==> config.mk <==
export PLATFORM = ihp-sg13g2
export DESIGN_NAME = uart_rx
export DESIGN_NICKNAME = d
export VERILOG_FILES = /design/src/rtl/uart_rx.sv
export SDC_FILE = /design/constraint.sdc
export NUM_CORES = 1
export LEC_CHECK = 0
export BUFFER_PORTS_ARGS = -buffer_cell sg13g2_buf_4
export CORE_UTILIZATION = 56
export DETAILED_ROUTE_END_ITERATION = 12
export GPL_TIMING_DRIVEN = 0
export PLACE_DENSITY = 0.86
export SLEW_MARGIN = 40
export SYNTH_ARGS = -nofsm -noshare
export SYNTH_HDL_FRONTEND = slang
export SYNTH_SLANG_ARGS = --single-unit
==> constraint.sdc <==
create_clock -name clk -period 1.7 [get_ports clk]
set_clock_uncertainty 0.05 [all_clocks]
set_input_delay 0.255 -clock clk [delete_from_list [all_inputs] [get_ports clk]]
set_output_delay 0.255 -clock clk [all_outputs]
set_load 0.01 [all_outputs]
==> src/rtl/uart_rx.sv <==
// 8N1 UART receiver: two-flop line synchroniser feeding an oversampled
// start/data/stop state machine with registered done and framing-error pulses.
module uart_rx #(
   parameter int DATA_BITS = 8,
   parameter int SAMPLES   = 16
) (
   input  logic                 clk,
   input  logic                 reset,
   input  logic                 tick,
   input  logic                 rx,
   output logic [DATA_BITS-1:0] rx_data,
   output logic                 rx_done,
   output logic                 frame_err,
   output logic                 busy
);

   localparam int SW = (SAMPLES > 1) ? $clog2(SAMPLES) : 1;
   localparam int NW = (DATA_BITS > 1) ? $clog2(DATA_BITS) : 1;

   localparam logic [SW-1:0] S_MID  = SW'(SAMPLES / 2 - 1);
   localparam logic [SW-1:0] S_LAST = SW'(SAMPLES - 1);
   localparam logic [NW-1:0] N_LAST = NW'(DATA_BITS - 1);

   typedef enum logic [1:0] {
      IDLE  = 2'd0,
      START = 2'd1,
      DATA  = 2'd2,
      STOP  = 2'd3
   } state_t;

   state_t               state_r;
   logic [SW-1:0]        s_cnt_r;
   logic [NW-1:0]        n_cnt_r;
   logic [DATA_BITS-1:0] shift_r;
   logic                 sync1_r;
   logic                 sync2_r;
   logic                 rx_s;
   logic [DATA_BITS-1:0] rx_data_r;
   logic                 rx_done_r;
   logic                 frame_err_r;
   logic                 busy_r;

   // New bit enters at the MSB so that after DATA_BITS shifts the first
   // received bit sits in bit 0.
   function automatic logic [DATA_BITS-1:0] shift_in(
      input logic [DATA_BITS-1:0] cur,
      input logic                 b
   );
      logic [DATA_BITS-1:0] nxt;
      nxt                = cur >> 1;
      nxt[DATA_BITS-1]   = b;
      return nxt;
   endfunction

   assign rx_s      = sync2_r;
   assign rx_data   = rx_data_r;
   assign rx_done   = rx_done_r;
   assign frame_err = frame_err_r;
   assign busy      = busy_r;

   // Two-flop synchroniser for the asynchronous serial line, idling high.
   always_ff @(posedge clk or negedge reset) begin
      if (!reset) begin
         sync1_r <= 1'b1;
         sync2_r <= 1'b1;
      end else begin
         sync1_r <= rx;
         sync2_r <= sync1_r;
      end
   end

   // Frame state machine; busy is updated with every state change so it
   // always mirrors state_r != IDLE.
   always_ff @(posedge clk or negedge reset) begin
      if (!reset) begin
         state_r     <= IDLE;
         s_cnt_r     <= '0;
         n_cnt_r     <= '0;
         shift_r     <= '0;
         rx_data_r   <= '0;
         rx_done_r   <= 1'b0;
         frame_err_r <= 1'b0;
         busy_r      <= 1'b0;
      end else begin
         rx_done_r   <= 1'b0;
         frame_err_r <= 1'b0;
         case (state_r)
            IDLE: begin
               // Start edge is accepted on any clk, not just tick cycles.
               if (!rx_s) begin
                  state_r <= START;
                  s_cnt_r <= '0;
                  busy_r  <= 1'b1;
               end
            end
            START: begin
               if (tick) begin
                  if (s_cnt_r == S_MID) begin
                     if (!rx_s) begin
                        state_r <= DATA;
                        s_cnt_r <= '0;
                        n_cnt_r <= '0;
                     end else begin
                        state_r <= IDLE;
                        busy_r  <= 1'b0;
                     end
                  end else begin
                     s_cnt_r <= s_cnt_r + SW'(1);
                  end
               end
            end
            DATA: begin
               if (tick) begin
                  if (s_cnt_r == S_LAST) begin
                     shift_r <= shift_in(shift_r, rx_s);
                     s_cnt_r <= '0;
                     if (n_cnt_r == N_LAST) begin
                        state_r <= STOP;
                     end else begin
                        n_cnt_r <= n_cnt_r + NW'(1);
                     end
                  end else begin
                     s_cnt_r <= s_cnt_r + SW'(1);
                  end
               end
            end
            STOP: begin
               // Leaving at mid-stop-bit lets a back-to-back start edge be seen.
               if (tick) begin
                  if (s_cnt_r == S_LAST) begin
                     state_r <= IDLE;
                     busy_r  <= 1'b0;
                     s_cnt_r <= '0;
                     if (rx_s) begin
                        rx_data_r <= shift_r;
                        rx_done_r <= 1'b1;
                     end else begin
                        frame_err_r <= 1'b1;
                     end
                  end else begin
                     s_cnt_r <= s_cnt_r + SW'(1);
                  end
               end
            end
            default: begin
               state_r <= IDLE;
               busy_r  <= 1'b0;
               s_cnt_r <= '0;
               n_cnt_r <= '0;
            end
         endcase
      end
   end

endmodule

Yosys cells after proc, flatten, opt, wreduce, memory -nomap -nowiden
Index checks and enable logic that the tools add are counted.
{"block": "word_totals", "ramBits": 0, "n_memories": 0, "word_cells": 78, "register_bits": 30, "output_inout_bits": 11, "latch_bits": 0, "romBits": 0, "in_bits": 4}
{"block": "classes", "div_mod_pow": 0, "bitwise_logic": 0, "n_mux": 38, "multipliers": 0, "n_addsub": 2, "magnitude_cmp": 0, "n_eq_ne": 18, "n_reduce_logical": 10, "n_shift": 0}
{"op": "$ne 2x2->1 const B", "count": 11}
{"op": "$mux 4", "count": 5}
{"op": "$mux 2", "count": 9}
{"op": "$mux 3", "count": 6}
{"op": "$mux 1", "count": 14}
{"op": "$reduce_and 7->1", "count": 2}
{"op": "$pmux 4 s3", "count": 1}
{"op": "$pmux 2 s4", "count": 1}
{"op": "$reduce_and 8->1", "count": 1}
{"op": "$pmux 3 s2", "count": 1}
{"op": "$add 4x1->4 const B", "count": 1}
{"op": "$eq 2x2->1 const B", "count": 2}
{"op": "$eq 4x3->1 const B", "count": 1}
{"op": "$eq 4x4->1 const B", "count": 1}
{"op": "$reduce_and 4->1", "count": 1}
{"op": "$add 3x1->3 const B", "count": 1}
{"op": "$eq 3x3->1 const B", "count": 1}
{"op": "$pmux 1 s3", "count": 1}
{"op": "$reduce_and 3->1", "count": 1}
{"op": "$reduce_bool 3->1", "count": 1}
{"op": "$eq 2x1->1 const B", "count": 1}
{"op": "$logic_not 2->1", "count": 1}
{"op": "$ne 2x1->1 const B", "count": 1}
{"op": "$reduce_and 2->1", "count": 1}
{"op": "2 further kinds", "count": 2}

Longest topological paths before layout
Gate-level depths: netlist of run 1.
{"block": "depth", "ltp_word": 5, "ltp_mapped": 6}

Worst setup path after synthesis of run 1
Ideal clock, no wire load.
{"block": "synth_path", "path_kind": "input to register", "from": "input tick", "to": "register rx_data_r[0], in the netlist rx_data[0]", "stages": 5, "path_buffers": 1, "arrival_ps": 1067, "path_slack_ps": 461, "required_ps": 1528, "path_cell_list": "nand4_1 buf_4 or2_2 nor3_2 mux2_1"}
{"block": "synth_between", "elab_chain_cells": 1}
{"element": "from (decl)", "line_no": "9", "rtl": "input logic tick,"}
{"element": "$reduce_and 4->1 (no source line)"}
{"element": "to (signal assigned)", "line_no": "135", "rtl": "rx_data_r <= shift_r;"}
{"element": "to (decl)", "line_no": "38", "rtl": "logic [DATA_BITS-1:0] rx_data_r;"}
No other way between the ends.
A chain may end at the register's enable or synchronous reset.

Worst setup path after layout of run 1
{"block": "layout_path", "from": "register s_cnt_r[0]", "to": "register rx_data_r[3], in the netlist rx_data[3]"}
{"block": "layout_between", "elab_chain_cells": 2}
{"element": "from (decl)", "line_no": "32", "rtl": "logic [SW-1:0] s_cnt_r;"}
{"element": "from (signal assigned)", "line_no": "108", "rtl": "s_cnt_r <= s_cnt_r + SW'(1);"}
{"element": "from (signal assigned)", "line_no": "123", "rtl": "s_cnt_r <= s_cnt_r + SW'(1);"}
{"element": "from (signal assigned)", "line_no": "141", "rtl": "s_cnt_r <= s_cnt_r + SW'(1);"}
{"element": "$eq 4x4->1", "line_no": "130", "rtl": "if (s_cnt_r == S_LAST) begin"}
{"element": "$reduce_and 4->1 (no source line)"}
No other way between the ends.

==> results of run 1 <==
## stage by stage
stage | hold slack (ns) | setup slack [ns] | area, sq um
finish | 0.0949 | 0.161 | 2770
global route | 0.0676 | 0.0658 | 2770
CTS | 0.0843 | 0.156 | 2770
detailed placement | 0.136 | 0.0772 | 2670
global placement | 0.135 | 0.257 | 2610
floorplan | 0.134 | 0.461 | 2410
## routing by layer
metal   vias up  GRT usage, %  wire length [um]
Metal5        -             0                 0
Metal4        0             0                60
Metal3       17          8.44              1580
Metal2      421          14.3              1900
Metal1      506             -                 -
## synthesized netlist by cell type
cell type   n
dfrbpq_1   30
nand4_1     4
nor4_1      1
nand3_1     3
mux2_1     15
nand2b_1    1
a21oi_1    10
nand2_1     7
o21ai_1     6
a22oi_1     4
nor3_2      1
and3_1      1
nor2_1      5
xnor2_1     1
inv_1      10
buf_4       1
buf_2       2
and4_1      1
or2_2       1
and2_1      2
a21o_1      1
or2_1       3
nor3_1      6
buf_1       2
xor2_1      1
## cell families after synthesis
group	count (synthesis)
xor+xnor	2
simple gates	36
mux	15
buf+inv	15
flops	30
compound gates	21
## layout make-up
class,instances,area (sq um)
flip-flops and latches,30,1470
fillers,182,1180
multi-input cells,74,835
repair buffers,23,269
clock buffers,9,81.6
inverters,10,54.4
plain buffers,5,47.2
clock inverters,2,10.9
## how the worst max path moves through the flow
stage	cells past startpoint	slack, ns	end	startpoint
after floorplan	5	0.46	rx_data[0]	tick
after global placement	6	0.26	rx_data[1]	tick
after detailed placement	7	0.08	rx_data[3]	tick
after CTS	6	0.16	rx_data[3]	s_cnt_r[0]
after global routing	7	0.07	shift_r[6]	s_cnt_r[0]
final	6	0.16	rx_data[3]	s_cnt_r[0]
## flip-flops by register name, summed over array words and instances, names as in the netlist
signal / cells
rx_s: 1
rx_data: 8
frame_err: 1
rx_done: 1
state_r: 2
shift_r: 8
s_cnt_r: 4
busy: 1
n_cnt_r: 3
sync1_r: 1
## power by group through the flow
stage	combinational, mW	clock [mW]	sequential (mW)
after floorplan	0.202	0	1.16
after global placement	0.271	0	1.17
after detailed placement	0.299	0	1.17
after CTS	0.299	0.268	1.16
after global routing	0.336	0.296	1.17
final	0.299	0.260	1.16
==> impl_results.md, run 1 <==
* Largest net degree at the start of global routing at 9
* Reg-to-Reg End: rx_data[3]
* Peak VDD IR at 4160 uV
* Xor-xnor portion of the synthesized cell area at 1.21%
* TNS Setup at 0 ns
* Sequential power share at approximately two thirds
* GR Overflow Total at 0
* Critical Path RT at between 1.5 and 2 ns
* Worst-Skew Late Latency at 0.22 ns
* Layout Cells excl Fill at roughly 150
* Worst Tran Pin Value at ~0.37 ns
* Largest cells by area after synthesis: dfrbpq_1 (61%), mux2_1 (11%), a21oi_1 (3.8%)
* Fraction of layout cells with a size suffix above 1 at a little under a fifth
* Die Span Y at between 100 and 150 um
* Critical Path Sink Type: flip-flop
* Num ports at 15
* Internal power at between 1 and 1.5 mW
* Die ar. at between 10,000 and 15,000 sq um
* DRT Pass-1 Iters at 4
* N_taps at 0
* Comb power frac at 17.4%
* Slew margin rel. at a little under nine tenths
* Compound-Gate Fraction of Synth Area at between 8 and 9%
* Detailed Route WL at about 3.5 mm
* Max Cap Viol at 0
* Wire length per cell at approximately 23 um
* Switching power at a little under 0.4 mW
* Syn Std Cell Area at between 2000 and 2500 sq um
* Min-Delay Endpoint: sync1_r
* Site Rows at 16
* Clock Power Share at 15.2%
* Hold Path Stages at 2
* Die width at a little over 100 um
* Core area at approximately 3900 sq um
* Yosys reg bits at 30
* Postcts setup bufs at 0
* Via density at 6.17
* Largest family of logic cells by synthesized area: simple AND/OR/NAND/NOR gates
* CTS tree: done
* Max-fanout violation count at 0
* Via count at between 900 and 1,000
* Initial antenna violation count at 0
* Crit Reg-Reg Startpoint: s_cnt_r[0]
* Antenna cell count at 0
* Top-area cell type share of the netlist area at between 60% and 70%
* Synth Instances at around 120
* Initial core utilization at between 60% and 70%
* PnR Total Power at 1.72 mW
* Critical path cell sequence: nand4_1, buf_4, buf_1, or2_2, nor3_2, mux2_1
* Most frequent cells in the layout: dfrbpq_1 (30), buf_4 (15), mux2_1 (15)
* Fin nets at between 150 and 200
* Simple-gate share of the synthesized area at between 10 and 15%
* Buffer depth of the longest clock path at 2
* Sw Share at between 20 and 25%
* Util after Layout at between 70% and 80%
* Final hold viol count at 0
* Final number of setup-violating endpoints at 0
* Synthesized area per cell at between 20 and 25 sq um
* Family with the most delay on the worst path: simple AND/OR/NAND/NOR gates
* Crit path time final at approximately 1.5 ns
* Max Clk Rate at 0.650 GHz
* Post-CTS sizing at 0
* First-pass GRT wire length at 5.93 mm
* R2r worst-path depth at 6
* Commonest non-fill, non-tap cell in the layout: dfrbpq_1
* Fin. max-slew vios at 0
* Clk slew on worst S/H paths at roughly 0.050 ns
* Starting DRC count in detailed routing at 76
* Synth Warn # at 1
* Clock root cell: buf_2
* CTS H-tree depth at 3
* Area Overhead vs Synth at 15.0%
* Tcrit/Tclk final at around 91%
* Post-route ant nets at 0
* Pwr dens at roughly 620 nW/um^2
* DRC viols at 0
* Multiplexer share of the synthesized area at ~11%
* Seq/Total Area, Yosys at between 60% and 70%
* CTS Buf Count at 9
* Crit-path max FO at 8
* Reg2Reg Setup Slack at 0.16 ns
* Startpoint types: flip-flop
* Status: complete, no violations
* Buf/Inv on CP at 2
* CP arrival at approximately 1.6 ns
* P_leak at between 90 and 100 nW
* Post-DP HPWL at around 2.7 mm
* Critical setup path kind: flip-flop to flip-flop
* GP Congestion at 0.454
* HP Class: input pin to flip-flop
* Buffers on Ports at 14
* Placed Cells at roughly 140
* Total GRT Usage at 5.49%
* RSZ-0062 raised after global routing: false
* Post-synth top area cell: dfrbpq_1
* Vias in the first global route at between 1,000 and 1,500
* CP max-delay cell: nor3_2
* Mapped Nets at around 120
* Clock sink count at 30
* Crit-path max cell delay at approximately 0.30 ns
* Post-cts hold buffer count at 0
* Synth unique cells at 25
* Hold wc startpoint: rx
No activity file was read; power rests on OpenSTA's default activity.
==> inputs of run 2 (changes only) <==
- CELL_PAD_IN_SITES_DETAIL_PLACEMENT: not set -> 1
- CELL_PAD_IN_SITES_GLOBAL_PLACEMENT: not set -> 2
- CORE_UTILIZATION: 56 -> 40
- PLACE_DENSITY: 0.86 -> 0.87
==> run 2 against run 1 <==
Against the previous run: setup slack better by 0.012 ns; combinational power up 3%; clock-buffer cell count is the same; utilization shrank 22 points; global-route usage is 0.42 points lower; non-clock buffer count increased by 1; highest routed layer unchanged.
==> impl_results.md, run 2 (synthesis results as in run 1) <==
* CTS tree: done
* Vias in the first global route at 998 (-0.70%)
* N_taps at 0 (unchanged)
* Fraction of layout cells with a size suffix above 1 at 18.2% (-0.12 points)
* Clock sink count at 30 (unchanged)
* Critical Path RT at 1.75 ns (about the same)
* Fin. max-slew vios at 0 (unchanged)
* DRC viols at 0 (unchanged)
* Most frequent cells in the layout: dfrbpq_1 (30), buf_4 (24), mux2_1 (15)
* Peak VDD IR at 5740 uV (+38%)
* Comb power frac at 16.7% (-0.7 points)
* Largest net degree at the start of global routing at 9 (unchanged)
* Family with the most delay on the worst path: simple AND/OR/NAND/NOR gates
* Sw Share at 22.6% (about the same)
* Clk slew on worst S/H paths at 0.04 ns (about the same)
* Sequential power share at 63.3% (-4.1 points)
* Startpoint types: flip-flop
* Switching power at 0.415 mW (+7.0%)
* Util after Layout at 48.3% (-22 points)
* Crit path time final at 1.53 ns (-0.0121 ns)
* TNS Setup at 0 ns (unchanged)
* CTS H-tree depth at 3 (unchanged)
* Fin nets at 158 (+0.64%)
* Die Span Y at 113 um (+12%)
* CTS Buf Count at 9 (unchanged)
* Post-DP HPWL at 3.01 mm (+13%)
* Num ports at 15 (unchanged)
* Slew margin rel. at 85.0% (-0.22 points)
* Worst-Skew Late Latency at 0.22 ns (about the same)
* Crit-path max FO at 8 (unchanged)
* Via density at 6.38 (+3.3%)
* DRT Pass-1 Iters at 4 (unchanged)
* Total GRT Usage at 5.07% (-0.42 points)
* Post-CTS sizing at 0 (unchanged)
* First-pass GRT wire length at 6.63 mm (+12%)
* WHS at 0.104 ns (+0.00881 ns)
* Crit-path max cell delay at 0.31 ns (about the same)
* Max-fanout violation count at 0 (unchanged)
* HP Class: input pin to flip-flop
* Worst Tran Pin Value at 0.376 ns (+0.00561 ns)
* Clock Power Share at 20.0% (+4.8 points)
* Postcts setup bufs at 0 (unchanged)
* Initial antenna violation count at 0 (unchanged)
* Critical Path Sink Type: flip-flop
* Wire length per cell at 26.5 um (+15%)
* Detailed Route WL at 4.08 mm (+15%)
* Core area at 5840 sq um (+48%)
* Tcrit/Tclk final at 89.8% (-0.71 points)
* Status: complete, no violations
* Area Overhead vs Synth at 17.3%
* Die width at 113 um (+12%)
* Initial core utilization at 41.2% (-20 points)
* GP Congestion at 0.448 (-1.3%)
* Fill cells at 381 (+110%)
* Final hold viol count at 0 (unchanged)
* Die ar. at 12,700 sq um (+25%)
* Post-route ant nets at 0 (unchanged)
* Critical path cell sequence: nand4_1, buf_4, buf_1, or2_2, nor3_2, mux2_1
* Buffer depth of the longest clock path at 2 (unchanged)
* Pwr dens at 651 nW/um^2 (+4.9%)
* Final number of setup-violating endpoints at 0 (unchanged)
* RSZ-0062 raised after global routing: false
* Max Cap Viol at 0 (unchanged)
* Commonest non-fill, non-tap cell in the layout: dfrbpq_1
* Starting DRC count in detailed routing at 51 (-33%)
* Buf/Inv on CP at 2 (unchanged)
* Buffers on Ports at 14 (unchanged)
* Clock root cell: buf_4
* Post-cts hold buffer count at 0 (unchanged)
* Site Rows at 20 (+4)
* GR Overflow Total at 0 (unchanged)
* Critical setup path kind: flip-flop to flip-flop
* P_leak at 192 nW (+110%)
* Max Clk Rate at 0.655 GHz (+0.79%)
* PnR Total Power at 1.84 mW (+7.0%)
* CP max-delay cell: nor3_2
* Antenna cell count at 0 (unchanged)
* Via count at 982 (+4.0%)
* Internal power at 1.42 mW (+7.0%)
* CP arrival at 1.58 ns (about the same)
run 2: cell count changes in the layout (fill, tap and decap cells not counted):
cell   before  now
buf_2      11    2
buf_4      15   24
buf_1      11   12
run 2: metal layers:
metal	vias to the layer above	wire (um)	GRT usage (%)
Metal1	511	-	-
Metal2	454	2340	13.8
Metal3	17	1680	7.31
Metal4	0	63	0
Metal5	-	0	0
run 2: layout make-up:
class	count	area, sq um	area share (%)
buffer	5	47.2	1.67
timing repair buffer	24	276	9.77
clock buffer	9	131	4.63
clock inverter	2	10.9	0.386
multi-input combinational	74	835	29.6
sequential	30	1470	52.1
inverter	10	54.4	1.93
run 2: path summary, 6_finish.rpt:
kind / start / to / slack (ns) / cells after the start
min in group asynchronous: reset / sync1_r / 0.31 / 2
worst max register to register: s_cnt_r[0] / rx_data[5] / 0.17 / 6
worst max-delay path: s_cnt_r[0] / rx_data[5] / 0.17 / 6
worst min register to register: sync1_r / rx_s / 0.14 / 0
max in group asynchronous: reset / n_cnt_r[1] / 0.97 / 3
worst min-delay path: rx / sync1_r / 0.10 / 2
run 2: power by group through the flow:
stage	Clock [mW]	Combinational, mW	Sequential (mW)
global placement	0	0.281	1.17
floorplan	0	0.202	1.16
CTS	0.380	0.308	1.16
detailed placement	0	0.308	1.17
finish	0.368	0.307	1.16
global route	0.412	0.343	1.17
run 2: metrics by stage:
stage	area [sq um]	instances	setup slack, ns
final	2820	154	0.173
after global routing	2820	154	0.0374
after CTS	2820	154	0.143
after detailed placement	2680	143	0.0600
after global placement	2610	133	0.246
after floorplan	2410	119	0.461
==> inputs of run 3 (changes only) <==
- MAX_ROUTING_LAYER: not set -> Metal4
- PLACE_DENSITY: 0.87 -> not set
- PLACE_DENSITY_LB_ADDON: not set -> 0.1
- clock period: 1.7 -> 1.6 ns (I/O delays scaled with it)
==> run 3 against run 2 <==
Against the previous run: worst hold slack lost 0.0063 ns; sequential cell count is the same; total power increased by 6.9%; clock-buffer cell count did not move; largest cell class unchanged.
==> impl_results.md, run 3 (synthesis results as in run 1) <==
* Initial core utilization at 41.2% (unchanged)
* Final hold viol count at 0 (unchanged)
* Via count at 998 (+1.6%)
* Post-cts hold buffer count at 0 (unchanged)
* Site Rows at 20 (unchanged)
* DRT Pass-1 Iters at 5 (+1)
* Max-fanout violation count at 0 (unchanged)
* Gr busiest metal: Metal2
* Family with the most delay on the worst path: buffers and inverters
* Clock sink count at 30 (unchanged)
* Critical Path RT at 1.65 ns (-0.10 ns)
* Critical Path Sink Type: flip-flop
* R2r worst-path depth at 7 (+1)
* Die ar. at 12,700 sq um (unchanged)
* RSZ-0062 raised after global routing: false
* Clock root cell: buf_4
* Worst Tran Pin Value at 0.219 ns (-0.158 ns)
* CP max-delay cell: dfrbpq_1
* First-pass GRT wire length at 7.08 mm (+6.7%)
* Post-route ant nets at 0 (unchanged)
* Pwr dens at 687 nW/um^2 (+5.6%)
* Detailed Route WL at 4.22 mm (+3.3%)
* GR Overflow Total at 0 (unchanged)
* Reg2Reg Setup Slack at 0.17 ns (about the same)
* Most frequent cells in the layout: dfrbpq_1 (30), buf_4 (24), mux2_1 (15)
* P_leak at 189 nW (-1.8%)
* Critical path cell sequence: nand4_1, buf_4, buf_1, nor3_2, buf_2, buf_2, mux2_1
* Fraction of layout cells with a size suffix above 1 at 20.0% (+1.8 points)
* Die Span Y at 113 um (unchanged)
* Min-Delay Endpoint: sync1_r
* CTS Buf Count at 9 (unchanged)
* Buf/Inv on CP at 4 (+2)
* Wire length per cell at 27.2 um (+2.7%)
* Post-DP HPWL at 3.00 mm (-0.36%)
* Placed Cells at 143 (unchanged)
* Hold wc startpoint: rx
* Commonest non-fill, non-tap cell in the layout: dfrbpq_1
* Area Overhead vs Synth at 18.7%
* Status: complete, no violations
* Buffers on Ports at 14 (unchanged)
* Antenna cell count at 0 (unchanged)
* Crit-path max cell delay at 0.25 ns (-0.06 ns)
* CTS tree: done
* Reg-to-Reg End: shift_r[5]
* TNS Setup at 0 ns (unchanged)
* Final number of setup-violating endpoints at 0 (unchanged)
* CTS H-tree depth at 3 (unchanged)
* Metal2 usage at 13.1% (-0.73 points)
* Crit Reg-Reg Startpoint: s_cnt_r[0]
* Startpoint types: flip-flop
* Slew margin rel. at 91.3% (+6.3 points)
* Via density at 6.44 (+0.97%)
* Starting DRC count in detailed routing at 58 (+14%)
* Layout Cells excl Fill at 155 (+0.65%)
* Total GRT Usage at 7.36% (+2.3 points)
* Util after Layout at 48.9% (+0.56 points)
* Crit-path max FO at 8 (unchanged)
* Num ports at 15 (unchanged)
* Max Cap Viol at 0 (unchanged)
* Most frequent CP cell: buf_2
* Worst-Skew Late Latency at 0.22 ns (about the same)
* Clk slew on worst S/H paths at 0.04 ns (about the same)
* Crit path time final at 1.43 ns (-0.0968 ns)
* Hold Path Stages at 2 (unchanged)
* Critical setup path kind: flip-flop to flip-flop
* Initial antenna violation count at 0 (unchanged)
* Metal3 Use GR at 8.61% (+1.3 points)
* Largest net degree at the start of global routing at 9 (unchanged)
* N_taps at 0 (unchanged)
* Tcrit/Tclk final at 89.4% (-0.44 points)
* Max Clk Rate at 0.699 GHz (+6.8%)
* CP arrival at 1.48 ns (-0.10 ns)
* Die width at 113 um (unchanged)
* Peak VDD IR at 3720 uV (-35%)
* Core area at 5840 sq um (unchanged)
* GP Congestion at 0.559 (+25%)
* Fin. max-slew vios at 0 (unchanged)
* Vias in the first global route at 1,095 (+9.7%)
* DRC viols at 0 (unchanged)
* Metal4 Use GR at 0% (unchanged)
* Fin nets at 159 (+0.63%)
* HP Class: input pin to flip-flop
* Buffer depth of the longest clock path at 2 (unchanged)
[run 3: through the flow]
step / power (mW) / setup slack (ns) / area, sq um / hold slack, ns
after floorplan: 1.45 / 0.376 / 2410 / 0.134
after detailed placement: 1.57 / -0.0437 / 2680 / 0.139
after global placement: 1.55 / 0.116 / 2610 / 0.135
after global routing: 2.07 / 0.0601 / 2860 / 0.0818
final: 1.96 / 0.170 / 2860 / 0.0974
after CTS: 1.97 / 0.000323 / 2820 / 0.0912
[run 3: what timing repair did]
item,4_1_cts,5_1_grt
hold endpoints to repair,0,0
gates resized for setup,0,2
endpoints found under the setup margin,0,15
setup buffers,0,1
[run 3: per-layer routing]
| layer | vias to the layer above | wire length (um) |
|---|---|---|
| Metal4 | 0 | 112 |
| Metal5 | - | 0 |
| Metal3 | 20 | 1950 |
| Metal1 | 509 | - |
| Metal2 | 469 | 2150 |
[run 3: power breakdown]
group,internal (mW),switching (mW)
clock,0.209,0.187
combinational,0.138,0.193
sequential,1.17,0.0705
[run 3: layout make-up]
cell class,count,area (sq um)
fill,389,2990
sequential,30,1470
multi-input combinational,74,842
timing repair buffer,25,301
clock buffer,9,131
inverter,10,54.4
buffer,5,47.2
clock inverter,2,10.9
[run 3: worst max-delay path by stage]
stage,from,endpoint,slack (ns),cells after the start
2_1_floorplan,tick,rx_data[0],0.38,5
3_3_place_gp,tick,rx_data[6],0.12,6
3_5_place_dp,tick,shift_r[5],-0.04,8
4_1_cts,s_cnt_r[0],shift_r[5],0.0003,7
5_1_grt,s_cnt_r[0],shift_r[5],0.06,7
6_report,s_cnt_r[0],shift_r[5],0.17,7
